<file path="src/rtl/barrido_display_if.sv">
`default_nettype none
// barrido_display_if: pattern inputs, scan enable and display outputs of the scan controller.
// Revision 1.0
interface barrido_display_if;
    logic       enable;
    logic [7:0] catodo1;
    logic [7:0] catodo2;
    logic [7:0] catodo3;
    logic [7:0] catodo4;
    logic [7:0] catodo;
    logic [3:0] anodo;
    logic       frame_tick;

    modport master (
        output enable, catodo1, catodo2, catodo3, catodo4,
        input  catodo, anodo, frame_tick
    );

    modport slave (
        input  enable, catodo1, catodo2, catodo3, catodo4,
        output catodo, anodo, frame_tick
    );
endinterface
`default_nettype wire

</file>
<file path="src/rtl/barrido_display.sv">
`default_nettype none
// barrido_display: four-digit seven-segment scan controller with per-frame pattern snapshot.
// Define BARRIDO_GAP_EN to blank the first GAP cycles of every digit slot. Revision 1.0
module barrido_display #(
    parameter int unsigned DIV = 50000,
    parameter int unsigned GAP = 16
) (
    input  wire logic        clk,
    input  wire logic        rst_n,
    barrido_display_if.slave bus
);
    localparam int unsigned   CW     = (DIV > 1) ? $clog2(DIV) : 1;
    localparam logic [CW-1:0] C_LAST = CW'(DIV - 1);

    typedef enum logic [1:0] {
        APAGADO = 2'd0,
        BLANCO  = 2'd1,
        MUESTRA = 2'd2
    } state_t;

    state_t          r_st;
    state_t          w_st_nxt;
    logic [CW-1:0]   r_cnt;
    logic [CW-1:0]   w_cnt_nxt;
    logic [1:0]      r_dig;
    logic [1:0]      w_dig_nxt;
    logic [3:0][7:0] r_sh;
    logic [3:0][7:0] w_sh_nxt;
    logic [3:0][7:0] w_inputs;
    logic [7:0]      r_catodo;
    logic [7:0]      w_catodo_nxt;
    logic [3:0]      r_anodo;
    logic [3:0]      w_anodo_nxt;
    logic            r_tick;
    logic            w_tick_nxt;

`ifdef BARRIDO_GAP_EN
    localparam logic [CW-1:0] C_GAP = CW'(GAP);
`else
    logic [31:0] w_unused_gap;
    assign w_unused_gap = GAP;
`endif

    assign w_inputs = {bus.catodo4, bus.catodo3, bus.catodo2, bus.catodo1};

    // Outputs are derived from the next-state values so they change on the same edge as the state.
    always_comb begin
        w_st_nxt     = r_st;
        w_cnt_nxt    = r_cnt;
        w_dig_nxt    = r_dig;
        w_sh_nxt     = r_sh;
        w_tick_nxt   = 1'b0;
        w_catodo_nxt = 8'hFF;
        w_anodo_nxt  = 4'hF;

        if (!bus.enable) begin
            w_st_nxt  = APAGADO;
            w_cnt_nxt = '0;
            w_dig_nxt = 2'd0;
        end else begin
            if (r_st == APAGADO) begin
                w_sh_nxt  = w_inputs;
                w_cnt_nxt = '0;
                w_dig_nxt = 2'd0;
            end else if (r_cnt == C_LAST) begin
                w_cnt_nxt = '0;
                w_dig_nxt = r_dig + 2'd1;
                if (r_dig == 2'd3) begin
                    w_sh_nxt   = w_inputs;
                    w_tick_nxt = 1'b1;
                end
            end else begin
                w_cnt_nxt = r_cnt + 1'b1;
            end
`ifdef BARRIDO_GAP_EN
            w_st_nxt = (w_cnt_nxt < C_GAP) ? BLANCO : MUESTRA;
`else
            w_st_nxt = MUESTRA;
`endif
        end

        if (w_st_nxt == MUESTRA) begin
            w_catodo_nxt = w_sh_nxt[w_dig_nxt];
            w_anodo_nxt  = ~(4'b0001 << w_dig_nxt);
        end
    end

    always_ff @(posedge clk or negedge rst_n) begin
        if (!rst_n) begin
            r_st     <= APAGADO;
            r_cnt    <= '0;
            r_dig    <= 2'd0;
            r_sh     <= {4{8'hFF}};
            r_catodo <= 8'hFF;
            r_anodo  <= 4'hF;
            r_tick   <= 1'b0;
        end else begin
            r_st     <= w_st_nxt;
            r_cnt    <= w_cnt_nxt;
            r_dig    <= w_dig_nxt;
            r_sh     <= w_sh_nxt;
            r_catodo <= w_catodo_nxt;
            r_anodo  <= w_anodo_nxt;
            r_tick   <= w_tick_nxt;
        end
    end

    assign bus.catodo     = r_catodo;
    assign bus.anodo      = r_anodo;
    assign bus.frame_tick = r_tick;
endmodule
`default_nettype wire
</file>
<file path="src/flat_wrapper.sv">
// flat-port wrapper written by rule: the top's interface ports become plain ports
module barrido_display_flat 
#(
    parameter int unsigned DIV = 50000,
    parameter int unsigned GAP = 16
)
  (clk, rst_n, bus_enable, bus_catodo1, bus_catodo2, bus_catodo3, bus_catodo4, bus_catodo, bus_anodo, bus_frame_tick);
  barrido_display_if bus_i ();
  input  wire logic clk;
  input  wire logic rst_n;
  input wire logic [$bits(bus_i.enable)-1:0] bus_enable;
  input wire logic [$bits(bus_i.catodo1)-1:0] bus_catodo1;
  input wire logic [$bits(bus_i.catodo2)-1:0] bus_catodo2;
  input wire logic [$bits(bus_i.catodo3)-1:0] bus_catodo3;
  input wire logic [$bits(bus_i.catodo4)-1:0] bus_catodo4;
  output wire logic [$bits(bus_i.catodo)-1:0] bus_catodo;
  output wire logic [$bits(bus_i.anodo)-1:0] bus_anodo;
  output wire logic [$bits(bus_i.frame_tick)-1:0] bus_frame_tick;
  assign bus_i.enable = bus_enable;
  assign bus_i.catodo1 = bus_catodo1;
  assign bus_i.catodo2 = bus_catodo2;
  assign bus_i.catodo3 = bus_catodo3;
  assign bus_i.catodo4 = bus_catodo4;
  assign bus_catodo = bus_i.catodo;
  assign bus_anodo = bus_i.anodo;
  assign bus_frame_tick = bus_i.frame_tick;
  barrido_display #(.DIV(DIV), .GAP(GAP)) u_core (.clk(clk), .rst_n(rst_n), .bus(bus_i));
endmodule
</file>
<file path="config.mk">
export PLATFORM = ihp-sg13g2
export DESIGN_NAME = barrido_display_flat
export DESIGN_NICKNAME = d
export VERILOG_FILES = /design/src/rtl/barrido_display_if.sv /design/src/rtl/barrido_display.sv /design/src/flat_wrapper.sv
export SDC_FILE = /design/constraint.sdc
export NUM_CORES = 1
export LEC_CHECK = 0
export ABC_AREA = 0
export BUFFER_PORTS_ARGS = -buffer_cell sg13g2_buf_2
export CORE_MARGIN = 25
export CORE_UTILIZATION = 33
export CTS_CLUSTER_SIZE = 4
export DETAILED_ROUTE_END_ITERATION = 8
export PLACE_DENSITY = 0.62
export SETUP_SLACK_MARGIN = 0.3
export SLEW_MARGIN = 20
export SYNTH_ARGS = -nofsm -noshare
export SYNTH_HDL_FRONTEND = slang
export SYNTH_SLANG_ARGS = --single-unit
</file>
<file path="constraint.sdc">
create_clock -name clk -period 2.4 [get_ports clk]
set_input_delay 0.36 -clock clk [delete_from_list [all_inputs] [get_ports clk]]
set_output_delay 0.36 -clock clk [all_outputs]
set_load 0.01 [all_outputs]
</file>
=== After elaboration in Yosys (flattened, before gate mapping) ===
Index checks and enable logic that the tools add are counted.

* Word-level logic and storage cells: 38
* Output and inout port bits: 13
* Register bits: 65
* Input port bits: 35

* $lt $le $gt $ge: 1
* Add/subtract/negate cells: 2
* Multiplexer cells: 19
* Shift-type cells: 1
* Equality and inequality tests: 3
* Reductions and logical operators: 1
* Bitwise gates (word level): 1

{| class="wikitable"
|+ Operator list
! operator !! number
|-
| two-way mux 32 bit || 4
|-
| two-way mux 16 bit || 3
|-
| adder 16 x 1 -> 16 bit, second input constant || 1
|-
| binary-select mux 8 bit (select 2 bit) || 1
|-
| == test 16 bit, second input constant || 1
|-
| two-way mux 8 bit || 2
|-
| two-way mux 2 bit || 4
|-
| == test 2 bit, second input constant || 2
|-
| two-way mux 1 bit || 4
|-
| two-way mux 4 bit || 1
|-
| NOT 4 bit || 1
|-
| left shift 1 x 2 -> 4 bit, first input constant || 1
|-
| less-than comparator 2 x 3 -> 1 bit, second input constant || 1
|-
| adder 2 x 1 -> 2 bit, second input constant || 1
|-
| zero test 2 bit || 1
|}

=== Longest topological paths before layout ===
Gate-level depths: netlist of run 1.

* Depth after elaboration: 8
* Depth in mapped cells: 10
* Mapped depth without buffers: 6

=== Least setup slack after synthesis of run 1 ===
No wires, ideal clock.

* Path type: reg-to-reg
* From: reg u_core.r_cnt[0]
* To: reg u_core.r_catodo[3] (netlist: u_core.bus.catodo[3])
* Arrival time: 1422 ps
* Buffers on the path: 3
* Period minus slack after synthesis: 1560 ps
* Setup slack: 840 ps
* Cell stages (with the launch flop): 10
* Cell sequence: dfrbpq_1 > and4_1 > buf_4 > nand4_1 > nor3_2 > nor2_2 > buf_8 > buf_8 > mux2_1 > a221oi_1

* Word-level cells in the longest chain between the ends: 7

{| class="wikitable"
|+ Ends and longest elaborated chain
! element !! line !! text
|-
| from (decl) || barrido_display.sv:23 || <nowiki>logic [CW-1:0] r_cnt;</nowiki>
|-
| from (signal assigned) || barrido_display.sv:99 || <nowiki>r_cnt <= w_cnt_nxt;</nowiki>
|-
| == test 16 bit (*) || barrido_display.sv:65 || <nowiki>end else if (r_cnt == C_LAST) begin</nowiki>
|-
| two-way mux 32 bit or two-way mux 2 bit (tied branches) || barrido_display.sv:65 ||
|-
| two-way mux 32 bit or two-way mux 2 bit (tied branches) || barrido_display.sv:61 || <nowiki>if (r_st == APAGADO) begin</nowiki>
|-
| two-way mux 32 bit or two-way mux 2 bit (tied branches) || barrido_display.sv:56 || <nowiki>if (!bus.enable) begin</nowiki>
|-
| binary-select mux 8 bit (select 2 bit) (*) || barrido_display.sv:83 || <nowiki>w_catodo_nxt = w_sh_nxt[w_dig_nxt];</nowiki>
|-
| two-way mux 8 bit (implied by the code) (*) || barrido_display.sv:83 ||
|-
| two-way mux 8 bit (*) || barrido_display.sv:82 || <nowiki>if (w_st_nxt == MUESTRA) begin</nowiki>
|-
| to (signal assigned) || barrido_display.sv:102 || <nowiki>r_catodo <= w_catodo_nxt;</nowiki>
|-
| to (decl) || barrido_display.sv:30 || <nowiki>logic [7:0] r_catodo;</nowiki>
|}

Mark *: on every way between the ends. The rest lies on a longest branch, timed or not. The select of a mux whose other input is x is not followed.

=== Worst setup path in the final report of run 1 ===
* From: reg u_core.r_cnt[0]
* To: reg u_core.r_catodo[4] (netlist: u_core.bus.catodo[4])

* Word-level cells in the longest chain between the ends: 7

{| class="wikitable"
|+ Ends and longest elaborated chain
! element !! line !! text
|-
| == test 16 bit || barrido_display.sv:65 ||
|-
| two-way mux 2 bit || barrido_display.sv:65 ||
|-
| two-way mux 2 bit || barrido_display.sv:61 ||
|-
| two-way mux 2 bit || barrido_display.sv:56 ||
|-
| net u_core.w_dig_nxt[0] || barrido_display.sv:26 || <nowiki>logic [1:0] w_dig_nxt;</nowiki>
|-
| binary-select mux 8 bit (select 2 bit) || barrido_display.sv:83 ||
|-
| two-way mux 8 bit (implied by the code) || barrido_display.sv:83 ||
|-
| two-way mux 8 bit || barrido_display.sv:82 ||
|}

The timed path passes the listed nets, and every way through them passes these cells. The select of a mux whose other input is x is not followed.

==> flow_summary.json, run 1 <==
{
  "status": "finished, violations left",
  "violations": "max-fanout violations",
  "grt_antenna_before_repair": 0,
  "ctsResizeCount": 0,
  "endpoint_kind": "flop",
  "coreArea_sq_um": 16660,
  "slew-limit-headroom": 0.8175,
  "maxCapViolations": 0,
  "worst_setup_path_start_kind": "flop",
  "worstPathMaxFanout": 8,
  "drv_fanout": 1,
  "num_rows": 34,
  "globalRouteTotalUtil": 0.04467,
  "finalCriticalPeriod_ps": 1864,
  "clkTransAtPathRegs_ps": 30,
  "p_leak_uw": 0.6616,
  "grt_overflow": 0,
  "fin_hold_ws_ps": 167.7,
  "post-place-ws_ps": 411.4,
  "tightest_slew_ps": 457.7,
  "worstHoldPathCells": 2,
  "netlist_instances": 317,
  "yosysUniqueCellTypes": 27,
  "wl_per_cell_um": 25.47,
  "rsz0062_at_grt": "no",
  "cts_tree": "built",
  "fin_total_pwr_uw": 2496,
  "reg2regPathDepth": 6,
  "holdBufCountCts": 0,
  "pwr_density_cell_nw_per_um2": 385.1,
  "r2r_start": "u_core.r_cnt[0]",
  "fp.dieArea_sq_um": 32430,
  "final_nets": 436,
  "max_freq_mhz": 536.6,
  "min_path_type": "in2reg",
  "taps": 0,
  "final_util": 0.3892,
  "via_per_inst": 5.805,
  "drt_wl_total_um": 10160,
  "drtAntennaViolNets": 0,
  "synth_warnings": 1,
  "ctsLongestPathBuffers": 2,
  "critPathArrivalTime_ps": 2050,
  "nFillCells": 1072,
  "boundaryPins": 48,
  "post-route-drc-count": 0,
  "seqCellArea_sq_um": 3135,
  "synth.avg_cell_area_sq_um": 17.62,
  "antenna_cells": 0,
  "clock-sinks": 64,
  "grt_max_degree": 17,
  "multiInputGateArea_sq_um": 2099,
  "slew_violations": 0,
  "cts-buffers-inserted": 17,
  "setup_viol_count_final": 0,
  "clock_skew_ps": 3.906,
  "synth.yosys.seq_area_share": 0.5614,
  "dieWidth_um": 180.1,
  "hp-start": "bus_catodo3[5]",
  "final.period_utilization": 0.7766,
  "hold_viol": 0,
  "peakVddDrop_mv": 2.299,
  "vias": 2316,
  "dr.pass1.iters": 4,
  "drive_gt1_frac": 0.1704,
  "grt_pass1_wl_um": 16150,
  "ys_ff_latch": 64,
  "initial_core_util": 0.3353,
  "tns_ps": 0,
  "die_h_um": 180.1,
  "drt_iter0_drc": 90,
  "gp_congestion": 0.4816,
  "clk_latency_ps": 330,
  "postCtsSetupBuffers": 0,
  "layout-area-overhead-vs-synth_pct": 16.08,
  "cts.root.buffer_cell": "buf_4",
  "cts_max_level": 4,
  "syn-num-nets": 352,
  "holdPathEnd": "u_core.r_sh[21]",
  "port_buffers": 47,
  "reg2reg_setup_slack_ps": 540,
  "hpwlAfterDp_um": 8079,
  "reg2reg_to": "u_core.bus.catodo[4]",
  "final.setup.worst_slack_ps": 536.3,
  "syn_area_sq_um": 5585,
  "required_ps": 2580,
  "path_class": "reg2reg",
  "grt_pass1_vias": 2521
}
-- worst max-delay path, cell delays in order, from the launching register on --
cell	delay, ps
dfrbpq_1	220
and4_1	260
nand4_1	310
nor2_2	240
xnor2_1	190
nor2_1	330
a221oi_1	160
-- through the flow --
stage,cells,area [sq um]
3_3_place_gp,380,6076
4_1_cts,397,6468
2_1_floorplan,317,5585
3_5_place_dp,380,6076
6_report,399,6483
5_1_grt,399,6483
-- synth_stat cells (all sizes together) --
cell,n,share of area
a221oi,8,0.021
nand2b,4,0.0065
nand3,4,0.0065
a21o,8,0.018
a21oi,1,0.0016
inv,35,0.034
mux2,5,0.016
mux4,5,0.034
buf,15,0.029
o21ai,48,0.078
nor3,9,0.016
and4,2,0.0052
xnor2,9,0.023
xor2,8,0.021
and2,7,0.011
or2,2,0.0032
nand4,4,0.0078
nand2,48,0.062
nor2,26,0.035
dfrbpq,64,0.56
nor2b,5,0.0088
-- final cells by class --
type                       count  share of cell area
multi-input combinational    203              0.3238
timing repair buffer          80              0.1027
clock buffer                  17             0.06045
sequential                    64              0.4836
inverter                      35             0.02939
-- cell families (layout without fill, tap and decap cells) --
| kind of cell | Yosys count | in the layout | synth area share |
|---|---|---|---|
| DFF | 64 | 64 | 0.5614 |
| AOI/OAI and AO/OA | 65 | 65 | 0.1186 |
| muxes | 10 | 10 | 0.05036 |
| xor gates and xnor gates | 17 | 17 | 0.04418 |
| and+or+nand+nor | 111 | 111 | 0.1628 |
| buffers and inverters | 50 | 132 | 0.06270 |
-- routing by layer --
layer	routed length [um]	track usage	part of all wire	up-vias
Metal5	0	0	0	-
Metal4	70	0	0.0069	0
Metal3	4749	0.07389	0.47	21
Metal2	5343	0.1084	0.53	1024
Metal1	-	-	-	1271
-- cells in the final DEF (no fill, tap or decap) --
| cell | instances |
|---|---|
| mux4_1 | 5 |
| nand4_1 | 4 |
| mux2_1 | 5 |
| nor2_1 | 24 |
| buf_4 | 1 |
| nand2b_1 | 4 |
| nor2b_2 | 1 |
| buf_2 | 47 |
| nor2_2 | 2 |
| a21oi_1 | 1 |
| nand2_1 | 48 |
| and2_1 | 7 |
| nor3_2 | 1 |
| a221oi_1 | 8 |
| buf_8 | 16 |
| xnor2_1 | 9 |
| nand3_1 | 4 |
| o21ai_1 | 48 |
| inv_1 | 35 |
| dfrbpq_1 | 64 |
| xor2_1 | 8 |
| and4_1 | 2 |
| buf_1 | 33 |
| or2_1 | 2 |
| nor2b_1 | 4 |
| a21o_1 | 8 |
| nor3_1 | 8 |
-- power by group --
part,switching (uW),internal [uW],total [uW]
Combinational,88.3,70.0,158
Sequential,24.0,1530,1550
Clock,281,501,783
-- how the worst max path moves through the flow --
stage                     slack, ps             from  cells after the start              endpoint
after detailed placement        410  u_core.r_cnt[0]                      8        u_core.r_sh[1]
after floorplan                 840  u_core.r_cnt[0]                      9  u_core.bus.catodo[3]
after CTS                       390  u_core.r_cnt[0]                      8        u_core.r_sh[1]
after global placement          520  u_core.r_cnt[0]                      9       u_core.r_sh[13]
after global routing            320  u_core.r_cnt[0]                      6  u_core.bus.catodo[2]
final                           540  u_core.r_cnt[0]                      6  u_core.bus.catodo[4]
-- registers in the layout (all words and copies together), names as in the netlist --
name and cells:
u_core.r_st 1, u_core.r_dig 2, u_core.bus.frame_tick 1, u_core.bus.anodo 4
u_core.r_sh 32, u_core.r_cnt 16, u_core.bus.catodo 8
(Power assumes the default switching activity.)
==> run 2, diff against run 1 <==
Settings changed: PLACE_DENSITY 0.62 to 0.64.
Clock period 2.4 ns to 1.6 ns, I/O delays scaled along.
==> flow_summary.json, run 2 (synthesis gave the netlist of run 1 again) <==
{
  "status": "finished, violations left",
  "violations": "max-fanout violations",
  "grt_max_degree": 17,
  "num_rows": 34,
  "fin_cells": 445,
  "post-place-ws_ps": 101.1,
  "tightest_slew_ps": 233.6,
  "drv_fanout": 1,
  "finalCriticalPeriod_ps": 1374,
  "layout_commonest_cell": "buf_2",
  "critPathArrivalTime_ps": 1540,
  "critPathCapture": "u_core.bus.catodo[1]",
  "required_ps": 1760,
  "fp.dieArea_sq_um": 32430,
  "worst_setup_path_start_kind": "flop",
  "pwr_density_cell_nw_per_um2": 554.3,
  "tns_ps": 0,
  "critical_path_depth": 8,
  "clk_latency_ps": 340,
  "drt_iter0_drc": 114,
  "largest_reg_flops": 32,
  "cpMaxStageDelayCell": "a221oi_1",
  "final_nets": 468,
  "drive_gt1_frac": 0.2427,
  "grt_overflow": 0,
  "taps": 0,
  "wl_per_cell_um": 24.31,
  "hold_viol": 0,
  "reg2reg_setup_slack_ps": 230,
  "p_leak_uw": 0.6367,
  "die_h_um": 180.1,
  "holdBufCountCts": 0,
  "clkTransAtPathRegs_ps": 30,
  "dr.pass1.iters": 4,
  "layout_common_cells": "buf_2, dfrbpq_1, buf_1",
  "cpLargestDelayFamily": "simple AND/OR/NAND/NOR gates",
  "critPathBufInv": 2,
  "r2r_start": "u_core.r_cnt[3]",
  "final.period_utilization": 0.8589,
  "via_per_inst": 5.629,
  "fin_hold_ws_ps": 47.43,
  "setup_viol_count_final": 0,
  "layout-area-overhead-vs-synth_pct": 26.35,
  "hpwlAfterDp_um": 8009,
  "cts_tree": "built",
  "max_freq_mhz": 727.7,
  "worstPathMaxFanout": 6,
  "dp_cells": 387,
  "grt_pass1_wl_um": 16700,
  "port_buffers": 47,
  "antenna_cells": 0,
  "clock_skew_ps": 8.386,
  "initial_core_util": 0.3353,
  "gp_congestion": 0.4761,
  "final.setup.worst_slack_ps": 225.8,
  "reg2regPathDepth": 8,
  "drtAntennaViolNets": 0,
  "dieWidth_um": 180.1,
  "slew_violations": 0,
  "endpoint_kind": "flop",
  "reg2reg_to": "u_core.bus.catodo[1]",
  "ctsLongestPathBuffers": 2,
  "critPathLaunch": "u_core.r_cnt[3]",
  "critPathMaxStageDelay_ps": 200,
  "regMostFlops": "u_core.r_sh",
  "cts.root.buffer_cell": "buf_4",
  "maxCapViolations": 0,
  "crit_chain": "and4_1, nand4_1, buf_2, nor3_2, nor2_2, buf_8, mux2_1, a221oi_1",
  "slew-limit-headroom": 0.9069,
  "clock-sinks": 64,
  "peakVddDrop_mv": 11.51,
  "cts-buffers-inserted": 17,
  "grt_antenna_before_repair": 0,
  "grt_pass1_vias": 2585,
  "globalRouteTotalUtil": 0.04553,
  "post-route-drc-count": 0,
  "cts_max_level": 4,
  "coreArea_sq_um": 16660,
  "boundaryPins": 48,
  "min_path_type": "in2reg",
  "path_class": "reg2reg",
  "rsz0062_at_grt": "yes",
  "vias": 2505,
  "drt_wl_total_um": 10820
}
run 2: cell types whose count changed in the layout (fill, tap and decap cells not counted), moves of 3 or more:
cell | previous run | this run
buf_1 | 33 | 54
buf_2 | 47 | 59
buf_4 | 1 | 6
buf_8 | 16 | 24
dfrbpq_1 | 64 | 57
dfrbpq_2 | 0 | 7
nor3_1 | 8 | 5
nor3_2 | 1 | 4
run 2: per-stage QoR:
| stage | total power [uW] | util | area, sq um |
|---|---|---|---|
| 2_1_floorplan | 2481 | - | 5632 |
| 3_3_place_gp | 2587 | 0.3710 | 6180 |
| 3_5_place_dp | 2596 | 0.3710 | 6180 |
| 4_1_cts | 3923 | 0.4105 | 6837 |
| 5_1_grt | 4042 | 0.4236 | 7056 |
| 6_report | 3912 | 0.4236 | 7056 |
run 2: routing by layer:
metal	vias up	track usage	routed length (um)
Metal1	1350	-	-
Metal2	1124	0.1106	5933
Metal3	27	0.07525	4783
Metal4	4	0	92
Metal5	-	0	9
run 2: area by class of cell:
class | instances | area (sq um)
clock buffer | 31 | 493.5
fill | 1033 | 9600
inverter | 35 | 190.5
multi-input combinational | 203 | 2137
sequential | 64 | 3148
timing repair buffer | 112 | 1087
run 2: where the power goes:
| group | switching [uW] | internal [uW] |
|---|---|---|
| Sequential | 34.3 | 2300 |
| Clock | 466 | 851 |
| Combinational | 137 | 126 |
| Total | 637 | 3270 |
run 2: how the worst min path moves through the flow:
stage               startpoint         endpoint  slack, ps  cells after the start
3_5_place_dp   u_core.r_cnt[0]  u_core.r_cnt[0]        270                      1
3_3_place_gp   u_core.r_cnt[0]  u_core.r_cnt[0]        270                      1
5_1_grt         bus_catodo3[7]  u_core.r_sh[23]         10                      2
2_1_floorplan  u_core.r_cnt[0]  u_core.r_cnt[0]        260                      1
6_report        bus_catodo4[6]  u_core.r_sh[30]         50                      2
4_1_cts         bus_catodo3[7]  u_core.r_sh[23]         30                      2
run 2: timing repair:
item	4_1_cts	5_1_grt
setup buffers	16	11
endpoints found under the setup margin	42	38
pin swaps	12	17
gates cloned	0	0
gates resized for setup	13	21
==> run 3, diff against run 2 <==
Settings changed: CORE_MARGIN 25 to 18, HOLD_SLACK_MARGIN set to 0.12, REMOVE_ABC_BUFFERS set to 1.
==> flow_summary.json, run 3 (synthesis gave the netlist of run 1 again) <==
{
  "fp.dieArea_sq_um": 27590,
  "finalCriticalPeriod_ps": 1339,
  "crit_chain": "and4_1, nand4_1, buf_2, nor2_2, buf_1, buf_1, a21o_2, a21o_1, a221oi_1",
  "rsz0062_at_grt": "yes",
  "drtAntennaViolNets": 0,
  "grt_antenna_before_repair": 0,
  "endpoint_kind": "flop",
  "required_ps": 1790,
  "layout_commonest_cell": "buf_2",
  "violations": "max-fanout violations",
  "maxCapViolations": 0,
  "cts_max_level": 4,
  "drt_iter0_drc": 78,
  "wl_per_cell_um": 23.15,
  "dr.pass1.iters": 4,
  "cts-buffers-inserted": 17,
  "max_freq_mhz": 746.6,
  "post_dp_cell_area_sq_um": 6207,
  "dieWidth_um": 166.1,
  "clock-sinks": 64,
  "post-route-drc-count": 0,
  "gp_congestion": 0.4872,
  "drv_fanout": 1,
  "cp_common_cell": "buf_1",
  "tightest_slew_ps": 278.3,
  "die_h_um": 166.1,
  "coreArea_sq_um": 16660,
  "clk_latency_ps": 330,
  "peakVddDrop_mv": 4.390,
  "cpMaxStageDelayCell": "dfrbpq_2",
  "drive_gt1_frac": 0.2377,
  "initial_core_util": 0.3353,
  "slew_violations": 0,
  "grt_pass1_vias": 2730,
  "post-place-ws_ps": 131.6,
  "clock_skew_ps": 1.953,
  "regMostFlops": "u_core.r_sh",
  "antenna_cells": 0,
  "critPathArrivalTime_ps": 1530,
  "drt_wl_total_um": 10810,
  "taps": 0,
  "cts.root.buffer_cell": "buf_4",
  "port_buffers": 47,
  "grt_max_degree": 17,
  "worst_setup_path_start_kind": "flop",
  "min_path_type": "in2reg",
  "layout-area-overhead-vs-synth_pct": 37.07,
  "boundaryPins": 48,
  "setup_viol_count_final": 0,
  "via_per_inst": 5.640,
  "num_rows": 34,
  "final_util": 0.4596,
  "final_nets": 504,
  "fin_hold_ws_ps": 140.8,
  "p_leak_uw": 0.6194,
  "hpwlAfterDp_um": 7580,
  "status": "finished, violations left",
  "nFillCells": 969,
  "largest_reg_flops": 32,
  "layout_common_cells": "buf_2, dfrbpq_1, o21ai_1",
  "clkTransAtPathRegs_ps": 30,
  "critPathMaxStageDelay_ps": 190,
  "grt_pass1_wl_um": 17110,
  "vias": 2634,
  "final.setup.worst_slack_ps": 260.6,
  "worstPathMaxFanout": 8,
  "ctsLongestPathBuffers": 2,
  "cts_tree": "built",
  "tns_ps": 0,
  "path_class": "reg2reg",
  "grt_overflow": 0,
  "globalRouteTotalUtil": 0.05425,
  "pwr_density_cell_nw_per_um2": 503.8,
  "slew-limit-headroom": 0.8890,
  "final_area_sq_um": 7655,
  "hold_viol": 0,
  "final.period_utilization": 0.8371
}
[run 3: stage by stage]
stage | std cells | total power [uW]
final | 467 | 3856
after global routing | 467 | 3988
after CTS | 452 | 3839
after detailed placement | 394 | 2592
after global placement | 394 | 2586
after floorplan | 302 | 2467
[run 3: final cells by class]
| type | count | area [sq um] | area share |
|---|---|---|---|
| multi-input cells | 203 | 2141 | 0.2797 |
| repair buffers | 148 | 1785 | 0.2332 |
| clock buffers | 17 | 391.9 | 0.05120 |
| inverters | 35 | 190.5 | 0.02489 |
| flip-flops and latches | 64 | 3146 | 0.4110 |
[run 3: path summary, 6_finish.rpt]
path | start | end | slack [ps] | cells past startpoint
setup / recovery | u_core.r_cnt[3] | u_core.bus.catodo[1] | 260 | 9
hold / removal | bus_enable | u_core.bus.frame_tick | 140 | 2
setup reg to reg | u_core.r_cnt[3] | u_core.bus.catodo[1] | 260 | 9
hold reg to reg | u_core.r_sh[17] | u_core.r_sh[17] | 280 | 2
max in group asynchronous | rst_n | u_core.bus.anodo[3] | 600 | 4
min in group asynchronous | rst_n | u_core.r_sh[14] | 480 | 2
[run 3: timing repair]
| action | in CTS | in global routing |
|---|---|---|
| setup buffers | 9 | 15 |
| hold buffers | 32 | 0 |
| hold endpoints to repair | 35 | 0 |
| endpoints found under the setup margin | 42 | 41 |
| pin swaps | 12 | 22 |
| resized for setup | 21 | 35 |
[run 3: critical path, delay by kind of cell, from the launching register on]
kind	cells	cell delay (ps)
AOI/OAI and AO/OA	3	350
buffers and inverters	3	290
DFF	1	190
and+or+nand+nor	3	380
[run 3: metal layers]
layer,wire length [um],track usage,vias up
Metal5,2,0,-
Metal4,220,0.002465,2
Metal3,4439,0.08336,40
Metal2,6147,0.1382,1178
Metal1,-,-,1414
[run 3: where the power goes]
group	internal [uW]	total [uW]	switching, uW
sequential	2300	2330	36.6
clock	752	1190	437
combinational	187	333	145
total	3240	3860	619
